This run uses the IHP SG13G2 PDK with a modified .lib file. The gates' delay, capacitance and power values were changed, so the results differ from those of the original IHP SG13G2. The other PDK files (.lef, .gds, wire RC) are unchanged.

--- src/rtl/code5_pkg.sv ---
// rtl/code5_pkg.sv - shared types and helpers for the 5-bit parity-protected BCD code
package code5_pkg;

  typedef enum logic [1:0] {
    IDLE  = 2'd0,
    START = 2'd1,
    DATA  = 2'd2,
    STOP  = 2'd3
  } state_t;

  localparam int CODE_W  = 5;
  localparam int BCD_MAX = 9;

  function automatic logic parity_even(input logic [3:0] digit);
    return ^digit;
  endfunction

endpackage

--- src/rtl/code5_enc.sv ---
// rtl/code5_enc.sv - combinational BCD digit to {A,B,C,D,E} codeword encoder
module code5_enc
  import code5_pkg::*;
(
  input  logic [3:0]        din_i,
  output logic [CODE_W-1:0] codeword_o,
  output logic              valid_o
);

  assign codeword_o = {din_i, parity_even(din_i)};
  assign valid_o    = (din_i <= 4'(BCD_MAX));

endmodule

--- src/rtl/code5_tx.sv ---
// rtl/code5_tx.sv - framed serial transmitter for the 5-bit parity-protected BCD code
module code5_tx
  import code5_pkg::*;
#(
  parameter int CLKS_PER_BIT = 4
) (
  input  logic              clk,
  input  logic              reset,
  input  logic [3:0]        din,
  input  logic              din_valid,
  output logic              din_ready,
  output logic              tx,
  output logic              busy,
  output logic [CODE_W-1:0] code,
  output logic              err
);

  localparam int CNT_W = $clog2(CLKS_PER_BIT + 1);
  localparam logic [CNT_W-1:0] CNT_MAX = CNT_W'(CLKS_PER_BIT - 1);

  state_t              state_q;
  logic [CNT_W-1:0]    cnt_q;
  logic [2:0]          bit_idx_q;
  logic [CODE_W-1:0]   code_q;
  logic                tx_q;
  logic                busy_q;
  logic                err_q;

  logic [CODE_W-1:0]   enc_code;
  logic                enc_valid;
  logic                cnt_done;

  code5_enc u_enc (
    .din_i      (din),
    .codeword_o (enc_code),
    .valid_o    (enc_valid)
  );

  assign cnt_done  = (cnt_q == CNT_MAX);
  assign din_ready = (state_q == IDLE) && !reset;

  always_ff @(posedge clk) begin
    if (reset) begin
      state_q   <= IDLE;
      cnt_q     <= '0;
      bit_idx_q <= '0;
      code_q    <= '0;
      tx_q      <= 1'b1;
      busy_q    <= 1'b0;
      err_q     <= 1'b0;
    end else begin
      err_q <= 1'b0;
      case (state_q)
        IDLE: begin
          tx_q <= 1'b1;
          if (din_valid) begin
            // An out-of-range digit is consumed but only flagged; the line stays idle.
            if (enc_valid) begin
              state_q   <= START;
              code_q    <= enc_code;
              cnt_q     <= '0;
              bit_idx_q <= '0;
              tx_q      <= 1'b0;
              busy_q    <= 1'b1;
            end else begin
              err_q <= 1'b1;
            end
          end
        end
        START: begin
          if (cnt_done) begin
            state_q <= DATA;
            cnt_q   <= '0;
            tx_q    <= code_q[CODE_W-1];
          end else begin
            cnt_q <= cnt_q + CNT_W'(1);
          end
        end
        DATA: begin
          if (cnt_done) begin
            cnt_q <= '0;
            if (bit_idx_q == 3'd4) begin
              state_q <= STOP;
              tx_q    <= 1'b1;
            end else begin
              bit_idx_q <= bit_idx_q + 3'd1;
              tx_q      <= code_q[3'd3 - bit_idx_q];
            end
          end else begin
            cnt_q <= cnt_q + CNT_W'(1);
          end
        end
        STOP: begin
          if (cnt_done) begin
            state_q <= IDLE;
            cnt_q   <= '0;
            busy_q  <= 1'b0;
          end else begin
            cnt_q <= cnt_q + CNT_W'(1);
          end
        end
        default: begin
          state_q <= IDLE;
          tx_q    <= 1'b1;
          busy_q  <= 1'b0;
        end
      endcase
    end
  end

  assign tx   = tx_q;
  assign busy = busy_q;
  assign code = code_q;
  assign err  = err_q;

endmodule

--- config.mk ---
export PLATFORM = ihp-sg13g2
export DESIGN_NAME = code5_tx
export DESIGN_NICKNAME = d
export VERILOG_FILES = /design/src/rtl/code5_pkg.sv /design/src/rtl/code5_enc.sv /design/src/rtl/code5_tx.sv
export SDC_FILE = /design/constraint.sdc
export NUM_CORES = 1
export LEC_CHECK = 0
export ABC_AREA = 1
export BUFFER_PORTS_ARGS = -buffer_cell sg13g2_buf_2
export CORE_AREA = 20 20 83 86
export DETAILED_ROUTE_END_ITERATION = 10
export DIE_AREA = 0 0 103 106
export LIB_FILES = /design/modified/sg13g2_stdcell_typ_1p20V_25C.lib
export PLACE_DENSITY = 0.63
export SYNTH_ARGS = -nofsm -noshare
export SYNTH_HDL_FRONTEND = slang
export SYNTH_SLANG_ARGS = --single-unit
--- constraint.sdc ---
create_clock -name clk -period 1.17 [get_ports clk]
set_input_delay 0.351 -clock clk [delete_from_list [all_inputs] [get_ports clk]]
set_output_delay 0.351 -clock clk [all_outputs]
set_load 0.01 [all_outputs]
--- ihp-sg13g2_excerpts/config.mk ---
# From ihp-sg13g2/config.mk (excerpt)
# A value set with ?= is a default, which the design's own settings replace.
export DONT_USE_CELLS += \
sg13g2_lgcp_1 \
sg13g2_sighold \
sg13g2_slgcp_1 \
sg13g2_dfrbp_2
export IO_PLACER_V ?= Metal2
export IO_PLACER_H ?= Metal3
export MIN_ROUTING_LAYER    ?= Metal2
export MAX_ROUTING_LAYER    ?= Metal5
--- ihp-sg13g2_excerpts/tech.lef ---
# From ihp-sg13g2/lef/sg13g2_tech.lef (excerpt)
LAYER Metal2
  TYPE ROUTING ;
  DIRECTION VERTICAL ;
  PITCH 0.48 ;
  WIDTH 0.20 ;
END Metal2
LAYER Metal3
  TYPE ROUTING ;
  DIRECTION HORIZONTAL ;
  PITCH 0.42 ;
  WIDTH 0.20 ;
END Metal3
LAYER Metal4
  TYPE ROUTING ;
  DIRECTION VERTICAL ;
  PITCH 0.48 ;
  WIDTH 0.20 ;
END Metal4
LAYER Metal5
  TYPE ROUTING ;
  DIRECTION HORIZONTAL ;
  PITCH 0.42 ;
  WIDTH 0.20 ;
END Metal5
# From ihp-sg13g2/lef/sg13g2_stdcell.lef (excerpt)
SITE CoreSite
  CLASS CORE ;
  SIZE 0.48 BY 3.78 ;
END CoreSite
--- ihp-sg13g2_excerpts/setRC.tcl ---
# From ihp-sg13g2/setRC.tcl (excerpt)
# kohm/um and pF/um, for estimates until the routed wires are extracted.
set_layer_rc -layer Metal2 -resistance 2.53519E-03 -capacitance 1.69121E-04
set_layer_rc -layer Metal3 -resistance 1.54329E-03 -capacitance 1.82832E-04
set_layer_rc -layer Metal4 -resistance 6.31424E-04 -capacitance 1.66454E-04
set_layer_rc -layer Metal5 -resistance 6.84051E-04 -capacitance 8.57431E-05
set_wire_rc -signal -resistance 2.07259E-03 -capacitance 1.73072E-04
set_wire_rc -clock -resistance 2.48603E-03 -capacitance 1.44812E-04
--- ihp-sg13g2_excerpts/modified/cells.lib ---
/* modified .lib: these are not the original PDK's values */
/* Excerpt of the modified library that the flow read. It holds, for a selection of cell families,
   the type with the most instances after synthesis of run 1. Some cells of the worst setup path
   after synthesis of run 1 are included. Delay tables are given for some arcs of that path, cut to
   the rows and columns near its slews and loads. Of an arc's conditions, only those that set its
   delay on the path are kept. Further tables are examples, with their first few index points only.
   Everything else is left out. */
/* /design/modified/sg13g2_stdcell_typ_1p20V_25C.lib (modified) */
library (sg13g2_stdcell_typ_1p20V_25C) {
  delay_model : table_lookup;
  capacitive_load_unit (1,pf);
  leakage_power_unit : "1pW";
  time_unit : "1ns";
  voltage_unit : "1V";
  nom_voltage : 1.2;
  power_lut_template (POWER_7x7ds1) {
    variable_1 : input_transition_time;
    variable_2 : total_output_net_capacitance;
  }
  lu_table_template (TIMING_DELAY_7x7ds1) {
    variable_1 : input_net_transition;
    variable_2 : total_output_net_capacitance;
  }
  power_lut_template (passive_POWER_7x1ds1) {
    variable_1 : input_transition_time;
  }
  cell (sg13g2_a21oi_1) {
    area : 9.072;
    cell_leakage_power : 171.716;
    pin (Y) {
      direction : "output";
      function : "!((A1*A2)+B1)";
      timing () {
        related_pin : "B1";
        timing_sense : negative_unate;
        timing_type : combinational;
        when : "(A1 * !A2)";
        cell_fall (TIMING_DELAY_7x7ds1) {
          index_1 ("0.0186, 0.0966");
          index_2 ("0.001, 0.0234");
          values ( \
            "0.0238194, 0.0795578", \
            "0.0471319, 0.12896" \
          );
        }
      }
      internal_power () {
        related_pin : "B1";
        rise_power (POWER_7x7ds1) {
          index_1 ("0.0186, 0.0966");
          index_2 ("0.001, 0.0234");
          values ( \
            "0.00112444, 0.00134879", \
            "0.00109463, 0.00122401" \
          );
        }
      }
    }
    pin (A1) {
      direction : "input";
      capacitance : 0.00259197;
      rise_capacitance : 0.00256789;
      fall_capacitance : 0.00261605;
    }
    pin (A2) {
      direction : "input";
      capacitance : 0.00262256;
      rise_capacitance : 0.00266241;
      fall_capacitance : 0.00258272;
    }
    pin (B1) {
      direction : "input";
      capacitance : 0.00247533;
      rise_capacitance : 0.00253597;
      fall_capacitance : 0.0024147;
    }
  }
  cell (sg13g2_and2_1) {
    area : 9.072;
    cell_leakage_power : 183.021;
    pin (X) {
      direction : "output";
      function : "(A*B)";
      timing () {
        related_pin : "A";
        timing_sense : positive_unate;
        timing_type : combinational;
        cell_rise (TIMING_DELAY_7x7ds1) {
          index_1 ("0.0186, 0.0966");
          index_2 ("0.001, 0.0234");
          values ( \
            "0.0510491, 0.104013", \
            "0.0758351, 0.129549" \
          );
        }
      }
    }
    pin (A) {
      direction : "input";
      capacitance : 0.00180522;
      rise_capacitance : 0.0018065;
      fall_capacitance : 0.00180393;
    }
    pin (B) {
      direction : "input";
      capacitance : 0.00180065;
      rise_capacitance : 0.00183854;
      fall_capacitance : 0.00176275;
    }
  }
  cell (sg13g2_buf_4) {
    area : 14.5152;
    pin (X) {
      direction : "output";
      function : "A";
      timing () {
        related_pin : "A";
        timing_sense : positive_unate;
        timing_type : combinational;
        cell_fall (TIMING_DELAY_7x7ds1) {
          index_1 ("0.0186, 0.0966, 0.174");
          index_2 ("0.001, 0.0936");
          values ( \
            "0.051829, 0.105116", \
            "0.0828714, 0.136996", \
            "0.103356, 0.159211" \
          );
        }
      }
    }
    pin (A) {
      direction : "input";
      capacitance : 0.00262853;
      rise_capacitance : 0.00274003;
      fall_capacitance : 0.00251703;
    }
  }
  cell (sg13g2_buf_8) {
    area : 23.5872;
    cell_leakage_power : 1357.67;
    pin (X) {
      direction : "output";
      function : "A";
    }
    pin (A) {
      direction : "input";
      capacitance : 0.0060817;
      rise_capacitance : 0.00618328;
      fall_capacitance : 0.00598013;
    }
  }
  cell (sg13g2_dfrbpq_1) {
    area : 48.9888;
    cell_leakage_power : 576.883;
    pin (Q) {
      direction : "output";
      function : "IQ";
      timing () {
        related_pin : "CLK";
        timing_sense : non_unate;
        timing_type : rising_edge;
        cell_rise (TIMING_DELAY_7x7ds1) {
          index_1 ("0.0186, 0.0966");
          index_2 ("0.001, 0.0234");
          values ( \
            "0.178196, 0.252574", \
            "0.221027, 0.29606" \
          );
        }
      }
    }
    pin (CLK) {
      direction : "input";
      capacitance : 0.00207726;
      rise_capacitance : 0.00222701;
      fall_capacitance : 0.00190255;
      internal_power () {
        rise_power (passive_POWER_7x1ds1) {
          index_1 ("0.0186, 0.0966, 0.174");
          values ( \
            "0.00684902, 0.00660951, 0.00662588" \
          );
        }
      }
    }
    pin (D) {
      direction : "input";
      capacitance : 0.00106471;
      rise_capacitance : 0.00105715;
      fall_capacitance : 0.00107229;
    }
    pin (RESET_B) {
      direction : "input";
      capacitance : 0.00381499;
      rise_capacitance : 0.00382244;
      fall_capacitance : 0.00380879;
    }
    ff (IQ,IQN) {
      clear : "RESET_B'";
      clocked_on : "CLK";
      next_state : "D";
    }
  }
  cell (sg13g2_inv_1) {
    area : 5.4432;
    cell_leakage_power : 114.036;
    pin (Y) {
      direction : "output";
      function : "!(A)";
      timing () {
        related_pin : "A";
        timing_sense : negative_unate;
        timing_type : combinational;
        cell_rise (TIMING_DELAY_7x7ds1) {
          index_1 ("0.0186, 0.0966");
          index_2 ("0.001, 0.0234");
          values ( \
            "0.0240607, 0.0993294", \
            "0.0466051, 0.149033" \
          );
        }
      }
    }
    pin (A) {
      direction : "input";
      capacitance : 0.0029248;
      rise_capacitance : 0.00297758;
      fall_capacitance : 0.00287202;
    }
  }
  cell (sg13g2_nand2_1) {
    area : 7.2576;
    cell_leakage_power : 85.3079;
    pin (Y) {
      direction : "output";
      function : "!(A*B)";
      internal_power () {
        related_pin : "B";
        rise_power (POWER_7x7ds1) {
          index_1 ("0.0186, 0.0966");
          index_2 ("0.001, 0.0234, 0.039");
          values ( \
            "0.00153452, 0.00165058, 0.00163117", \
            "0.00141451, 0.0015435, 0.00154758" \
          );
        }
      }
    }
    pin (A) {
      direction : "input";
      capacitance : 0.00204901;
      rise_capacitance : 0.00207862;
      fall_capacitance : 0.0020194;
    }
    pin (B) {
      direction : "input";
      capacitance : 0.00211447;
      rise_capacitance : 0.00219818;
      fall_capacitance : 0.00203074;
    }
  }
  cell (sg13g2_nand3_1) {
    area : 9.072;
    pin (Y) {
      direction : "output";
      function : "!(A*B*C)";
      timing () {
        related_pin : "A";
        timing_sense : negative_unate;
        timing_type : combinational;
        cell_fall (TIMING_DELAY_7x7ds1) {
          index_1 ("0.0966, 0.174");
          index_2 ("0.001, 0.0234");
          values ( \
            "0.0645612, 0.201885", \
            "0.0796389, 0.234666" \
          );
        }
      }
    }
    pin (A) {
      direction : "input";
      capacitance : 0.00204464;
      rise_capacitance : 0.00207018;
      fall_capacitance : 0.0020191;
    }
    pin (B) {
      direction : "input";
      capacitance : 0.00213674;
      rise_capacitance : 0.00221159;
      fall_capacitance : 0.00206189;
    }
    pin (C) {
      direction : "input";
      capacitance : 0.00211521;
      rise_capacitance : 0.00220118;
      fall_capacitance : 0.00202924;
    }
  }
  cell (sg13g2_nor2_1) {
    area : 7.2576;
    cell_leakage_power : 131.019;
    pin (Y) {
      direction : "output";
      function : "!(A+B)";
      timing () {
        related_pin : "A";
        timing_sense : negative_unate;
        timing_type : combinational;
        cell_rise (TIMING_DELAY_7x7ds1) {
          index_1 ("0.0186, 0.0966, 0.174");
          index_2 ("0.001, 0.0234");
          values ( \
            "0.0474011, 0.195396", \
            "0.07414, 0.230565", \
            "0.0886688, 0.261251" \
          );
        }
      }
    }
    pin (A) {
      direction : "input";
      capacitance : 0.0026758;
      rise_capacitance : 0.00265072;
      fall_capacitance : 0.00270088;
    }
    pin (B) {
      direction : "input";
      capacitance : 0.00256877;
      rise_capacitance : 0.00263364;
      fall_capacitance : 0.0025039;
    }
  }
  cell (sg13g2_o21ai_1) {
    area : 9.072;
    cell_leakage_power : 135.505;
    pin (Y) {
      direction : "output";
      function : "!((A1+A2)*B1)";
      timing () {
        related_pin : "A1";
        timing_sense : negative_unate;
        timing_type : combinational;
        cell_rise (TIMING_DELAY_7x7ds1) {
          index_1 ("0.0186, 0.0966, 0.174");
          index_2 ("0.001, 0.0234");
          values ( \
            "0.0721888, 0.241517", \
            "0.102976, 0.276515", \
            "0.122995, 0.306466" \
          );
        }
      }
    }
    pin (A1) {
      direction : "input";
      capacitance : 0.0023938;
      rise_capacitance : 0.00245957;
      fall_capacitance : 0.00232803;
    }
    pin (A2) {
      direction : "input";
      capacitance : 0.00237183;
      rise_capacitance : 0.00250455;
      fall_capacitance : 0.0022391;
    }
    pin (B1) {
      direction : "input";
      capacitance : 0.00227884;
      rise_capacitance : 0.00234273;
      fall_capacitance : 0.00221494;
    }
  }
  cell (sg13g2_or2_1) {
    area : 9.072;
    cell_leakage_power : 232.088;
    pin (X) {
      direction : "output";
      function : "(A+B)";
      timing () {
        related_pin : "A";
        timing_sense : positive_unate;
        timing_type : combinational;
        cell_rise (TIMING_DELAY_7x7ds1) {
          index_1 ("0.0186, 0.0966, 0.174");
          index_2 ("0.001, 0.0234, 0.039");
          values ( \
            "0.037202, 0.0807451, 0.109411", \
            "0.0617301, 0.105618, 0.134319", \
            "0.077548, 0.12201, 0.150684" \
          );
        }
      }
    }
    pin (A) {
      direction : "input";
      capacitance : 0.00180219;
      rise_capacitance : 0.00179529;
      fall_capacitance : 0.00180908;
    }
    pin (B) {
      direction : "input";
      capacitance : 0.0016769;
      rise_capacitance : 0.00171474;
      fall_capacitance : 0.00163905;
    }
  }
  cell (sg13g2_tiehi) {
    area : 7.2576;
    cell_leakage_power : 85.9378;
    pin (L_HI) {
      direction : "output";
      function : "1";
    }
  }
  cell (sg13g2_xnor2_1) {
    area : 14.5152;
    cell_leakage_power : 268.778;
    pin (Y) {
      direction : "output";
      function : "!(A^B)";
      timing () {
        related_pin : "A";
        timing_sense : non_unate;
        timing_type : combinational;
        cell_rise (TIMING_DELAY_7x7ds1) {
          index_1 ("0.0186, 0.0966");
          index_2 ("0.001, 0.0234, 0.039");
          values ( \
            "0.0571159, 0.195736, 0.290164", \
            "0.0860347, 0.229512, 0.324323" \
          );
        }
      }
    }
    pin (A) {
      direction : "input";
      capacitance : 0.00590288;
      rise_capacitance : 0.00593773;
      fall_capacitance : 0.00586803;
    }
    pin (B) {
      direction : "input";
      capacitance : 0.00534273;
      rise_capacitance : 0.00536509;
      fall_capacitance : 0.00532036;
    }
  }
}
The following results are with the modified .lib, not the original.
# The excerpt's cells in the synthesized netlist of run 1

Cells by type:

| library cell     | count | total area (um^2) |
|---|---|---|
| nand2_1          | 20    | 145.2 |
| dfrbpq_1         | 16    | 783.8 |
| inv_1            | 15    | 81.6 |
| a21oi_1          | 13    | 117.9 |
| nand3_1          | 10    | 90.7 |
| o21ai_1          | 10    | 90.7 |
| nor2_1           | 6     | 43.5 |
| xnor2_1          | 4     | 58.1 |
| or2_1            | 2     | 18.1 |
| buf_8            | 1     | 23.6 |
| buf_4            | 1     | 14.5 |
| and2_1           | 1     | 9.1 |
| tiehi            | 1     | 7.3 |
| other types (10) | 12    | 128.7 |
| total            | 112   | 1612.9 |

# Slew, load and delay along the worst setup path after synthesis of run 1

No wires, ideal clock.

Kind: input port to flip-flop
Input arrival: 0.3510 ns

Arcs:

| library cell | timing arc | edges        | input transition (ns) | fanout | output load (pF) | cell delay (ns) | arrival at the output (ns) |
|---|---|---|---|---|---|---|---|
| o21ai_1      | A1 -> Y    | fall -> rise | 0.0000                | 3      | 0.0068           | 0.1084          | 0.4594 |
| nand3_1      | A -> Y     | rise -> fall | 0.1099                | 1      | 0.0025           | 0.0767          | 0.5361 |
| buf_4        | A -> X     | fall -> fall | 0.0575                | 6      | 0.0198           | 0.0782          | 0.6143 |
| buf_8        | A -> X     | fall -> fall | 0.0259                | 10     | 0.0239           | 0.0619          | 0.6762 |
| o21ai_1      | A2 -> Y    | fall -> rise | 0.0206                | 1      | 0.0025           | 0.0757          | 0.7518 |
| a21oi_1      | B1 -> Y    | rise -> fall | 0.0674                | 1      | 0.0011           | 0.0386          | 0.7905 |

Arrival: 0.7905 ns
Required time: 1.0297 ns
Path slack: 0.2392 ns

The following results are with the modified .lib, not the original.
==> results.md, run 1 <==
* Reg2reg end: bit_idx_q[0]
* PnR worst setup slack at roughly 96 ps
* Grt ovf at 0
* RePlAce Congestion at roughly 0.5
* Hold Vio Cnt, Final at 0
* Tap cells at 0
* CP endpoint kind: primary output
* Largest net degree at the start of global routing at 9
* Worst reg2reg path depth at 7
* Post-DP HPWL at 2.15 mm
* WL/cell at 18.1 µm
* Worst path max stage delay at roughly 240 ps
* Total of max-cap violations at 0
* Period utilisation layout at 0.918
* Initial core utilization at 0.427
* Flop-to-flop setup slack at between 200 and 300 ps
* Clock transition at the registers of the reported paths at roughly 30 ps
* Setup crit end: din_ready
* Root Buffer: buf_2
* Rows at 16
* First-pass GRT wire length at around 4.3 mm
* Total Wirelength at between 2 and 3 mm
* Iteration-0 DRC Markers at 40
* Area growth from synthesis to layout at 16.9%
* Width of the chip at around 100 µm
* N_diodes at 0
* FF/Latch Area at a little under 800 µm²
* Number of global-route vias before repair at 750
* Synthesis warning total at 1
* Clock Tree Buf Depth at 2
* Core area at between 3000 and 4000 µm²
* Worst Tran Pin Value at ~130 ps
* Fin crit period at roughly 1100 ps
* CP cell instances: nor2_2 > inv_2 > nor2_2 > buf_2
* Dpl ws at just over 90 ps
* Most used cell, CP: nor2_2
* Residual DRC count at 0
* Cts hold-fix bufs at 0
* Max_slew headroom at 0.947
* Int Pwr at 0.749 mW
* RSZ-0062 raised after global routing: false
* Die height at 106 µm
* Reg2Reg Launch Point: state_q[0]
* Min-delay worst type: reg2reg
* Via density per instance at about 5.2
* Multi-input gate area at 686 µm²
* Design area at roughly 1900 µm²
* Comb pwr share at 0.337
* Filler Cell Count at about 230
* Seq pwr share at 0.540
* # clock sinks at 16
* Status: complete, no violations
* WP data required at 820 ps
* DRT antenna net count at 0
* Initial antenna violation count at 0
* Slew Viols, Final at 0
* Clock network fraction of total power at 0.123
* CP Data Arrival Time at between 700 and 800 ps
* Routed via count at 758
* Setup Skew at about 2.2 ps
* Placed inst area at between 1500 and 2000 µm²
* Fmax at 931 MHz
* Top cells by area, synth: dfrbpq_1 (49%), nand2_1 (9.0%), a21oi_1 (7.3%), nand3_1 (5.6%), o21ai_1 (5.6%)
* # setup viols final at 0
* Post-Syn Area at approximately 1600 µm²
* IO Pins at 16
* Worst Setup SP: state_q[0]
* CTS tree: done
* Crit path max fanout at 6
* Sequential element share of the synthesized area at 0.486
* Total leakage power at about 180 nW
* VDD IR-drop max at approximately 4.5 mV
* Yosys top cell area share at 0.486
* Share of cells above drive strength 1 at 0.184
* Nets at 156
* Die area at 10900 µm²
* Port-buffer cells at 15
* NetSw at between 0.4 and 0.5 mW
* Total CTS buffers at 5
* Area leader, netlist: dfrbpq_1
* P per Cell Area at a little over 600 nW/µm²
* Fin Setup TNS at 0 ps
* Drt first pass iters at 4
* Syn avg cell area at approximately 14 µm²
* Placed Cells at between 100 and 150
* Kind of critical path: reg2out
* Post-synthesis instance total at 112
* Max-fanout violation count at 0
* H-tree levels at 2
* CP Launch Type: flip-flop
* Sw Share at 0.360
* WHS at 308 ps
* Non-Filler Instances at ~150
* Crit path max-delay cell type: dfrbpq_1
* Post-synthesis register bit count at 16
* Unique cell type count in the Yosys netlist at 23
* Gr usage total at 0.0376
* Clk Latency, worst-skew pair at approximately 140 ps
[layout by cell type, fill, tap and decap left out, drive strengths merged]
cell,count
nand2,21
o21ai,10
dfrbpq,16
a22oi,3
or2,2
nor2,7
and2,1
tiehi,16
nor2b,1
nor3,1
buf,23
nand3b,1
inv,16
nand3,10
nand2b,2
a21oi,13
xnor2,4
[per-layer routing]
layer	wire (µm)	vias to the layer above	share of wire	global-route usage
Metal3	1210	18	0.45	0.0599
Metal2	1400	308	0.52	0.0956
Metal1	-	430	-	-
Metal5	5	-	0.0019	0
Metal4	59	2	0.022	0
[area by class of cell]
cell class,instances,share of cell area
Clock buffer,5,0.0241
Inverter,16,0.0500
Multi-Input combinational cell,76,0.364
Sequential cell,16,0.416
Tie cell,16,0.0616
Timing Repair Buffer,18,0.0847
[critical path: cells and delay by family (launching register included)]
family	cells	cell delay [ps]
flops	1	240
simple gates	2	190
buf+inv	2	160
[Yosys cell counts (all sizes together)]
| library cell | instances |
|---|---|
| nand2 | 21 |
| dfrbpq | 16 |
| inv | 16 |
| a21oi | 13 |
| nand3 | 10 |
| o21ai | 10 |
| nor2 | 7 |
| xnor2 | 4 |
| a22oi | 3 |
| buf | 3 |
| nand2b | 2 |
| or2 | 2 |
| and2 | 1 |
| nand3b | 1 |
| nor2b | 1 |
| nor3 | 1 |
| tiehi | 1 |
[cell families (layout without fill, tap and decap cells)]
| kind of cell | Yosys count | count (layout) | share of synthesized area |
|---|---|---|---|
| AOI/OAI and AO/OA | 26 | 26 | 0.150 |
| xor gates and xnor gates | 4 | 4 | 0.0360 |
| buffers and inverters | 19 | 39 | 0.0866 |
| DFF | 16 | 16 | 0.486 |
| other | 1 | 16 | 0.00450 |
| and+or+nand+nor | 46 | 46 | 0.237 |
[power groups by stage]
| stage | clock network (mW) | logic, mW | registers (mW) |
|---|---|---|---|
| 2_1_floorplan | 0 | 0.267 | 0.640 |
| 3_3_place_gp | 0 | 0.384 | 0.639 |
| 3_5_place_dp | 0 | 0.388 | 0.640 |
| 4_1_cts | 0.155 | 0.391 | 0.635 |
| 5_1_grt | 0.176 | 0.466 | 0.648 |
| 6_report | 0.144 | 0.394 | 0.633 |
[registers in the layout (all words and copies together) (netlist names)]
signal     count
bit_idx_q      3
busy           1
cnt_q          3
code           5
err            1
state_q        2
tx             1
[how the worst min path moves through the flow]
stage | startpoint | end | slack, ps | depth (start not counted)
CTS | cnt_q[2] | cnt_q[2] | 320 | 2
finish | cnt_q[2] | cnt_q[2] | 310 | 2
global route | cnt_q[2] | cnt_q[2] | 330 | 2
detailed placement | cnt_q[2] | cnt_q[2] | 310 | 2
floorplan | cnt_q[2] | cnt_q[2] | 290 | 2
global placement | cnt_q[2] | cnt_q[2] | 310 | 2
[per-stage QoR]
step	util	total power, mW
4_1_cts	0.498	1.18
3_5_place_dp	0.486	1.03
2_1_floorplan	-	0.906
3_3_place_gp	0.486	1.02
6_report	0.500	1.17
5_1_grt	0.500	1.29
[timing repair]
action | CTS | global route
setup endpoints to repair | 0 | 1
resized for setup | 0 | 2
setup buffers | 0 | 0
(Power assumes the default switching activity.)
==> run 2: changes to the inputs <==
- ABC_AREA: 1 -> 0
- PLACE_DENSITY: 0.63 -> 0.65
The following results are with the modified .lib, not the original.
==> run 2 against run 1 <==
First-iteration DRC count increased by 83%. Synthesized cell count down 0.89%. Register-to-register slack got worse by 110 ps. Via count up 5.0%. Global-route usage is 0.34 points higher. Final cell count decreased by 1.4%. Die area stayed put. Critical path type unchanged. Largest power group unchanged.
==> results.md, run 2 <==
* Status: complete, no violations
* Design area at 1920 µm² (+1.7%)
* Hold Vio Cnt, Final at 0 (unchanged)
* Share of cells above drive strength 1 at 0.166 (-0.0182)
* CP Data Arrival Time at 730 ps (about the same)
* Fin crit period at 1080 ps (+3.53 ps)
* Setup Skew at 4.14 ps (+1.90 ps)
* Area growth from synthesis to layout at 13.7%
* Comb pwr share at 0.108 (-0.229)
* Tap cells at 0 (unchanged)
* Post-CTS Repair Setup Buffers at 0 (unchanged)
* CP endpoint kind: primary output
* Seq pwr share at 0.689 (+0.149)
* Initial core utilization at 0.447 (+0.0197)
* P per Cell Area at 366 nW/µm² (-41%)
* FF/Latch Area at 784 µm² (unchanged)
* # clock sinks at 16 (unchanged)
* Period utilisation layout at 0.921 (+0.00302)
* Syn avg cell area at 15.2 µm² (+5.6%)
* XOR/XNOR Fraction of Synth Area at 0.0344 (-0.00159)
* DRT antenna net count at 0 (unchanged)
* Post-synthesis mux area share at 0.0108 (+0.0108)
* Total Wirelength at 2.92 mm (+9.4%)
* Core area at 3770 µm² (unchanged)
* Grt ovf at 0 (unchanged)
* VDD IR-drop max at 1.59 mV (-64%)
* Max reg flops at 5 (unchanged)
* Largest net degree at the start of global routing at 9 (unchanged)
* Port-buffer cells at 15 (unchanged)
* Min-delay worst type: reg2reg
* Total of max-cap violations at 0 (unchanged)
* Commonest non-fill, non-tap cell in the layout: buf_2
* Total leakage power at 175 nW (-3.1%)
* Fin Setup TNS at 0 ps (unchanged)
* Final Util at 0.508 (+0.00865)
* Initial antenna violation count at 0 (unchanged)
* Post-Syn Area at 1690 µm² (+4.6%)
* Int Pwr at 0.545 mW (-27%)
* Post-synth top cells: dfrbpq_1 (16), nor2_1 (16), a21oi_1 (12), nand2_1 (12), o21ai_1 (10)
* RePlAce Congestion at 0.513 (+5.0%)
* Worst path max stage delay at 270 ps (+30 ps)
* Crit path max fanout at 8 (+2)
* Post-DP HPWL at 2.32 mm (+7.6%)
* Multi-input gate area at 751 µm² (+9.5%)
* Complex-gate fraction of the synthesized area at 0.145 (-0.00444)
* RSZ-0062 raised after global routing: false
* WP data required at 820 ps (about the same)
* First-pass GRT wire length at 4.78 mm (+10%)
* Max-fanout violation count at 0 (unchanged)
* Area leader, netlist: dfrbpq_1
* IO Pins at 16 (unchanged)
* Commonest cells after routing, fill and taps aside: buf_2 (20), nor2_1 (16), dfrbpq_1 (16), tiehi (16), a21oi_1 (12)
* Non-Filler Instances at 145 (-1.4%)
* Residual DRC count at 0 (unchanged)
* Filler Cell Count at 239 (+3.0%)
* Die height at 106 µm (unchanged)
* CTS tree: done
* N_diodes at 0 (unchanged)
* Tot Pwr at 0.703 mW (-40%)
* NetSw at 0.157 mW (-63%)
* Slew Viols, Final at 0 (unchanged)
* Post-synthesis simple-gate area fraction at 0.253 (+0.0153)
* Post-synthesis instance total at 111 (-0.89%)
* Root Buffer: buf_2
* Crit path max-delay cell type: dfrbpq_1
* PnR worst setup slack at 92.1 ps (-3.53 ps)
* Yosys top cell area share at 0.465 (-0.0214)
* Sw Share at 0.224 (-0.136)
* Fmax at 928 MHz (-0.33%)
* Unique cell type count in the Yosys netlist at 25 (+8.7%)
* Synthesis warning total at 1 (unchanged)
* Placed inst area at 1870 µm² (+1.8%)
* Clock Tree Buf Depth at 2 (unchanged)
* Drt first pass iters at 4 (unchanged)
* Top cells by area, synth: dfrbpq_1 (46%), nor2_1 (6.9%), a21oi_1 (6.5%), o21ai_1 (5.4%), nand2_1 (5.2%)
* Clock transition at the registers of the reported paths at 40 ps (about the same)
* Nets at 154 (-1.3%)
* Most used DFF post-synth: dfrbpq_1
* Via density per instance at 5.49 (+6.5%)
* Width of the chip at 103 µm (unchanged)
* Post-synthesis register bit count at 16 (unchanged)
* Gr usage total at 0.0409 (+0.00337)
* Iteration-0 DRC Markers at 73 (+83%)
* Sequential element share of the synthesized area at 0.465 (-0.0214)
* WL/cell at 20.1 µm (+11%)
* Die area at 10900 µm² (unchanged)
* Clock network fraction of total power at 0.202 (+0.079)
* H-tree levels at 2 (unchanged)
* # setup viols final at 0 (unchanged)
* CP cell instances: inv_1 > nand2_2 > nor2_1 > buf_2
* WHS at 337 ps (+29.1 ps)
* Rows at 16 (unchanged)
* Crit-path leading delay family: flip-flops
* Max_slew headroom at 0.911 (-0.0359)
* Placed Cells at 140 (-1.4%)
* Total CTS buffers at 5 (unchanged)
* Kind of critical path: reg2out
* Clk Latency, worst-skew pair at 140 ps (about the same)
* CP Launch Type: flip-flop
* Number of global-route vias before repair at 867 (+16%)
* Worst Path Buf+Inv at 2 (unchanged)
* Largest family of logic cells by synthesized area: simple AND/OR/NAND/NOR gates
* Routed via count at 796 (+5.0%)
* Worst Tran Pin Value at 224 ps (+90.0 ps)
* Dpl ws at 66.3 ps (-25.3 ps)
## run 2: per-layer routing
metal | track usage | vias up | wire [µm]
Metal5 | 0 | - | 0
Metal4 | 0 | 0 | 47
Metal3 | 0.0639 | 9 | 1250
Metal2 | 0.106 | 351 | 1620
Metal1 | - | 436 | -
## run 2: layout make-up
| type | count | share of cell area |
|---|---|---|
| sequential | 16 | 0.409 |
| multi-input combinational | 80 | 0.392 |
| timing repair buffer | 22 | 0.0974 |
| tie | 16 | 0.0605 |
| clock buffer | 5 | 0.0237 |
| inverter | 6 | 0.0180 |
## run 2: logic make-up after synthesis
| logic type | count (synthesis) |
|---|---|
| muxes | 1 |
| buffers and inverters | 14 |
| AOI/OAI and AO/OA | 26 |
| DFF | 16 |
| other | 1 |
| xor gates and xnor gates | 4 |
| and+or+nand+nor | 49 |
## run 2: power groups by stage
| stage | registers, mW | clock network (mW) | logic (mW) |
|---|---|---|---|
| after floorplan | 0.490 | 0 | 0.0454 |
| after global placement | 0.489 | 0 | 0.0735 |
| after detailed placement | 0.489 | 0 | 0.0762 |
| after CTS | 0.484 | 0.153 | 0.0764 |
| after global routing | 0.487 | 0.174 | 0.0883 |
| final | 0.484 | 0.142 | 0.0759 |
## run 2: worst paths after layout
| path | from | to | slack, ps | cells past startpoint |
|---|---|---|---|---|
| worst max register to register | state_q[1] | bit_idx_q[1] | 150 | 5 |
| worst min register to register | tx | tx | 340 | 2 |
| worst max-delay path | state_q[1] | din_ready | 90 | 4 |
| worst min-delay path | tx | tx | 340 | 2 |
## run 2: worst reg2reg max path, delay by kind of cell, from the launching register on
| kind | cells | stage delay (ps) |
|---|---|---|
| and+or+nand+nor | 3 | 430 |
| AOI/OAI and AO/OA | 2 | 190 |
| DFF | 1 | 270 |
## run 2: timing repair
item / CTS / global route
setup endpoints to repair: 0 / 1
gates resized for setup: 0 / 2
hold buffers: 0 / 0
==> run 3: changes to the inputs <==
- CAP_MARGIN: not set -> 15
- CTS_CLUSTER_DIAMETER: not set -> 50
- clock period: 1.17 -> 1 ns (I/O delays scaled with it)
The following results are with the modified .lib, not the original.
==> run 3 against run 2 <==
Clock-buffer cell count unchanged. Register-to-register slack worse by 70 ps. Final cell count up 6.9%. Sequential share of layout area down 1.3 points. Power up 17%. Critical path depth unchanged. Die area unchanged. Via count up 4.6%.
==> results.md, run 3 (same netlist as run 2, synthesis figures left out) <==
* Status: complete, no violations
* Share of cells above drive strength 1 at 0.194 (+0.0280)
* Hold Vio Cnt, Final at 0 (unchanged)
* Die height at 106 µm (unchanged)
* CP cell instances: inv_2 > nand2_2 > nor2_1 > buf_2
* Gr usage total at 0.0412 (+0.000289)
* Post-DP HPWL at 2.33 mm (+0.69%)
* Max reg flops at 5 (unchanged)
* Worst path max stage delay at 230 ps (-40 ps)
* Min-delay worst type: in2reg
* Worst reg2reg path depth at 5 (unchanged)
* PnR worst setup slack at 63.4 ps (-28.7 ps)
* Slew Viols, Final at 0 (unchanged)
* Metal3 usage in global routing at 0.0629 (-0.000987)
* Residual DRC count at 0 (unchanged)
* Fmax at 1070 MHz
* Clock Tree Buf Depth at 2 (unchanged)
* Cts hold-fix bufs at 0 (unchanged)
* Worst Setup SP: state_q[0]
* N_diodes at 0 (unchanged)
* Total Wirelength at 2.97 mm (+1.9%)
* # setup viols final at 0 (unchanged)
* Routed via count at 833 (+4.6%)
* Clock network fraction of total power at 0.198 (-0.004)
* Fin Setup TNS at 0 ps (unchanged)
* P per Cell Area at 412 nW/µm² (+12%)
* H-tree levels at 2 (unchanged)
* Worst Tran Pin Value at 169 ps (-54.7 ps)
* WHS at 321 ps (-16.1 ps)
* Via density per instance at 5.37 (-2.1%)
* Busiest grt layer: Metal2
* Seq pwr share at 0.687 (-0.002)
* WP data required at 700 ps (-120 ps)
* Placed Cells at 142 (+1.4%)
* # clock sinks at 16 (unchanged)
* Clock transition at the registers of the reported paths at 30 ps (about the same)
* Int Pwr at 0.642 mW (+18%)
* CP endpoint kind: primary output
* CP Data Arrival Time at 640 ps (-90 ps)
* Comb pwr share at 0.115 (+0.007)
* GR Layer Usage Metal2 at 0.109 (+0.00276)
* Initial core utilization at 0.447 (unchanged)
* DRT antenna net count at 0 (unchanged)
* Filler Cell Count at 237 (-0.84%)
* Reg2reg end: bit_idx_q[1]
* Root Buffer: buf_2
* Period utilisation layout at 0.937
* First-pass GRT wire length at 4.87 mm (+1.8%)
* Crit path max-delay cell type: dfrbpq_2
* RePlAce Congestion at 0.511 (-0.41%)
* Iteration-0 DRC Markers at 68 (-6.8%)
* Metal4 Use GR at 0 (unchanged)
* Fin crit period at ~940 ps
* Setup Skew at 2.90 ps (-1.25 ps)
* Nets at 164 (+6.5%)
* Port-buffer cells at 15 (unchanged)
* Drt first pass iters at 4 (unchanged)
* Total CTS buffers at 5 (unchanged)
* NetSw at 0.182 mW (+16%)
* Total leakage power at 169 nW (-3.5%)
* Tap cells at 0 (unchanged)
* Reg2Reg Launch Point: state_q[0]
* VDD IR-drop max at 3.10 mV (+95%)
* Initial antenna violation count at 0 (unchanged)
* Setup crit end: din_ready
* Rows at 16 (unchanged)
* Die area at 10900 µm² (unchanged)
* WL/cell at 19.2 µm (-4.7%)
* CP Launch Type: flip-flop
* Non-Filler Instances at 155 (+6.9%)
* Core area at 3770 µm² (unchanged)
* Total of max-cap violations at 0 (unchanged)
* Max_slew headroom at 0.932 (+0.0218)
* Placed inst area at 1880 µm² (+0.78%)
* Sw Share at 0.221 (-0.00282)
* Commonest cells after routing, fill and taps aside: buf_2 (21), nor2_1 (16), tiehi (16), buf_1 (16)
* Width of the chip at 103 µm (unchanged)
* Grt ovf at 0 (unchanged)
* Area growth from synthesis to layout at 18.6%
* Clk Latency, worst-skew pair at 130 ps (about the same)
* Kind of critical path: reg2out
* IO Pins at 16 (unchanged)
* Max-fanout violation count at 0 (unchanged)
* Number of global-route vias before repair at 856 (-1.3%)
* Design area at 2000 µm² (+4.4%)
* Crit path max fanout at 5 (-3)
* Largest net degree at the start of global routing at 9 (unchanged)
* Flop-to-flop setup slack at 80 ps (-70 ps)
* CTS tree: done
* Dpl ws at -31.6 ps (-97.8 ps)
* Commonest non-fill, non-tap cell in the layout: buf_2
-- run 3: cell types whose count changed in the layout (fill, tap and decap cells not counted) --
cell / previous run / this run
buf_1: 7 / 16
dfrbpq_1: 16 / 12
dfrbpq_2: 0 / 4
buf_2: 20 / 21
inv_1: 5 / 4
inv_2: 1 / 2
-- run 3: what timing repair did --
action / in CTS / in global routing
setup buffers: 0 / 8
resized for setup: 4 / 3
pin swaps: 0 / 2
endpoints found under the setup margin: 1 / 7
hold endpoints to repair: 0 / 0
-- run 3: final cells by class --
type | count | area (µm²) | area share
tie | 16 | 116 | 0.0580
multi-input combinational | 80 | 751 | 0.375
inverter | 6 | 36.3 | 0.0181
clock buffer | 5 | 45.4 | 0.0227
timing repair buffer | 32 | 261 | 0.131
sequential | 16 | 791 | 0.395
-- run 3: layer usage --
| metal | routed length (µm) | vias to the layer above |
|---|---|---|
| Metal5 | 0 | - |
| Metal4 | 145 | 0 |
| Metal3 | 1270 | 27 |
| Metal2 | 1560 | 346 |
| Metal1 | - | 460 |
-- run 3: worst min path at each step --
stage,endpoint,slack [ps],startpoint,depth (start not counted)
final,cnt_q[1],320,reset,2
after global routing,cnt_q[1],320,reset,2
after CTS,cnt_q[1],320,reset,2
after detailed placement,cnt_q[2],320,cnt_q[2],2
after global placement,cnt_q[2],310,cnt_q[2],2
after floorplan,cnt_q[2],300,cnt_q[2],2
-- run 3: power by group through the flow --
stage               Sequential (mW)  Combinational (mW)  Clock (mW)
floorplan                     0.573              0.0531           0
global placement              0.571              0.0883           0
detailed placement            0.572              0.0910           0
CTS                           0.567              0.0919       0.175
global route                  0.569               0.110       0.199
finish                        0.567              0.0946       0.163
-- run 3: critical path, delay by kind of cell, from the launching register on --
| family | cells | cell delay [ps] |
|---|---|---|
| AND/OR/NAND/NOR | 2 | 130 |
| buffers and inverters | 2 | 140 |
| flip-flops | 1 | 230 |
-- run 3: through the flow --
| step | utilization | total power, mW |
|---|---|---|
| floorplan | - | 0.626 |
| global placement | 0.499 | 0.659 |
| detailed placement | 0.499 | 0.663 |
| CTS | 0.513 | 0.833 |
| global route | 0.530 | 0.878 |
| finish | 0.530 | 0.825 |
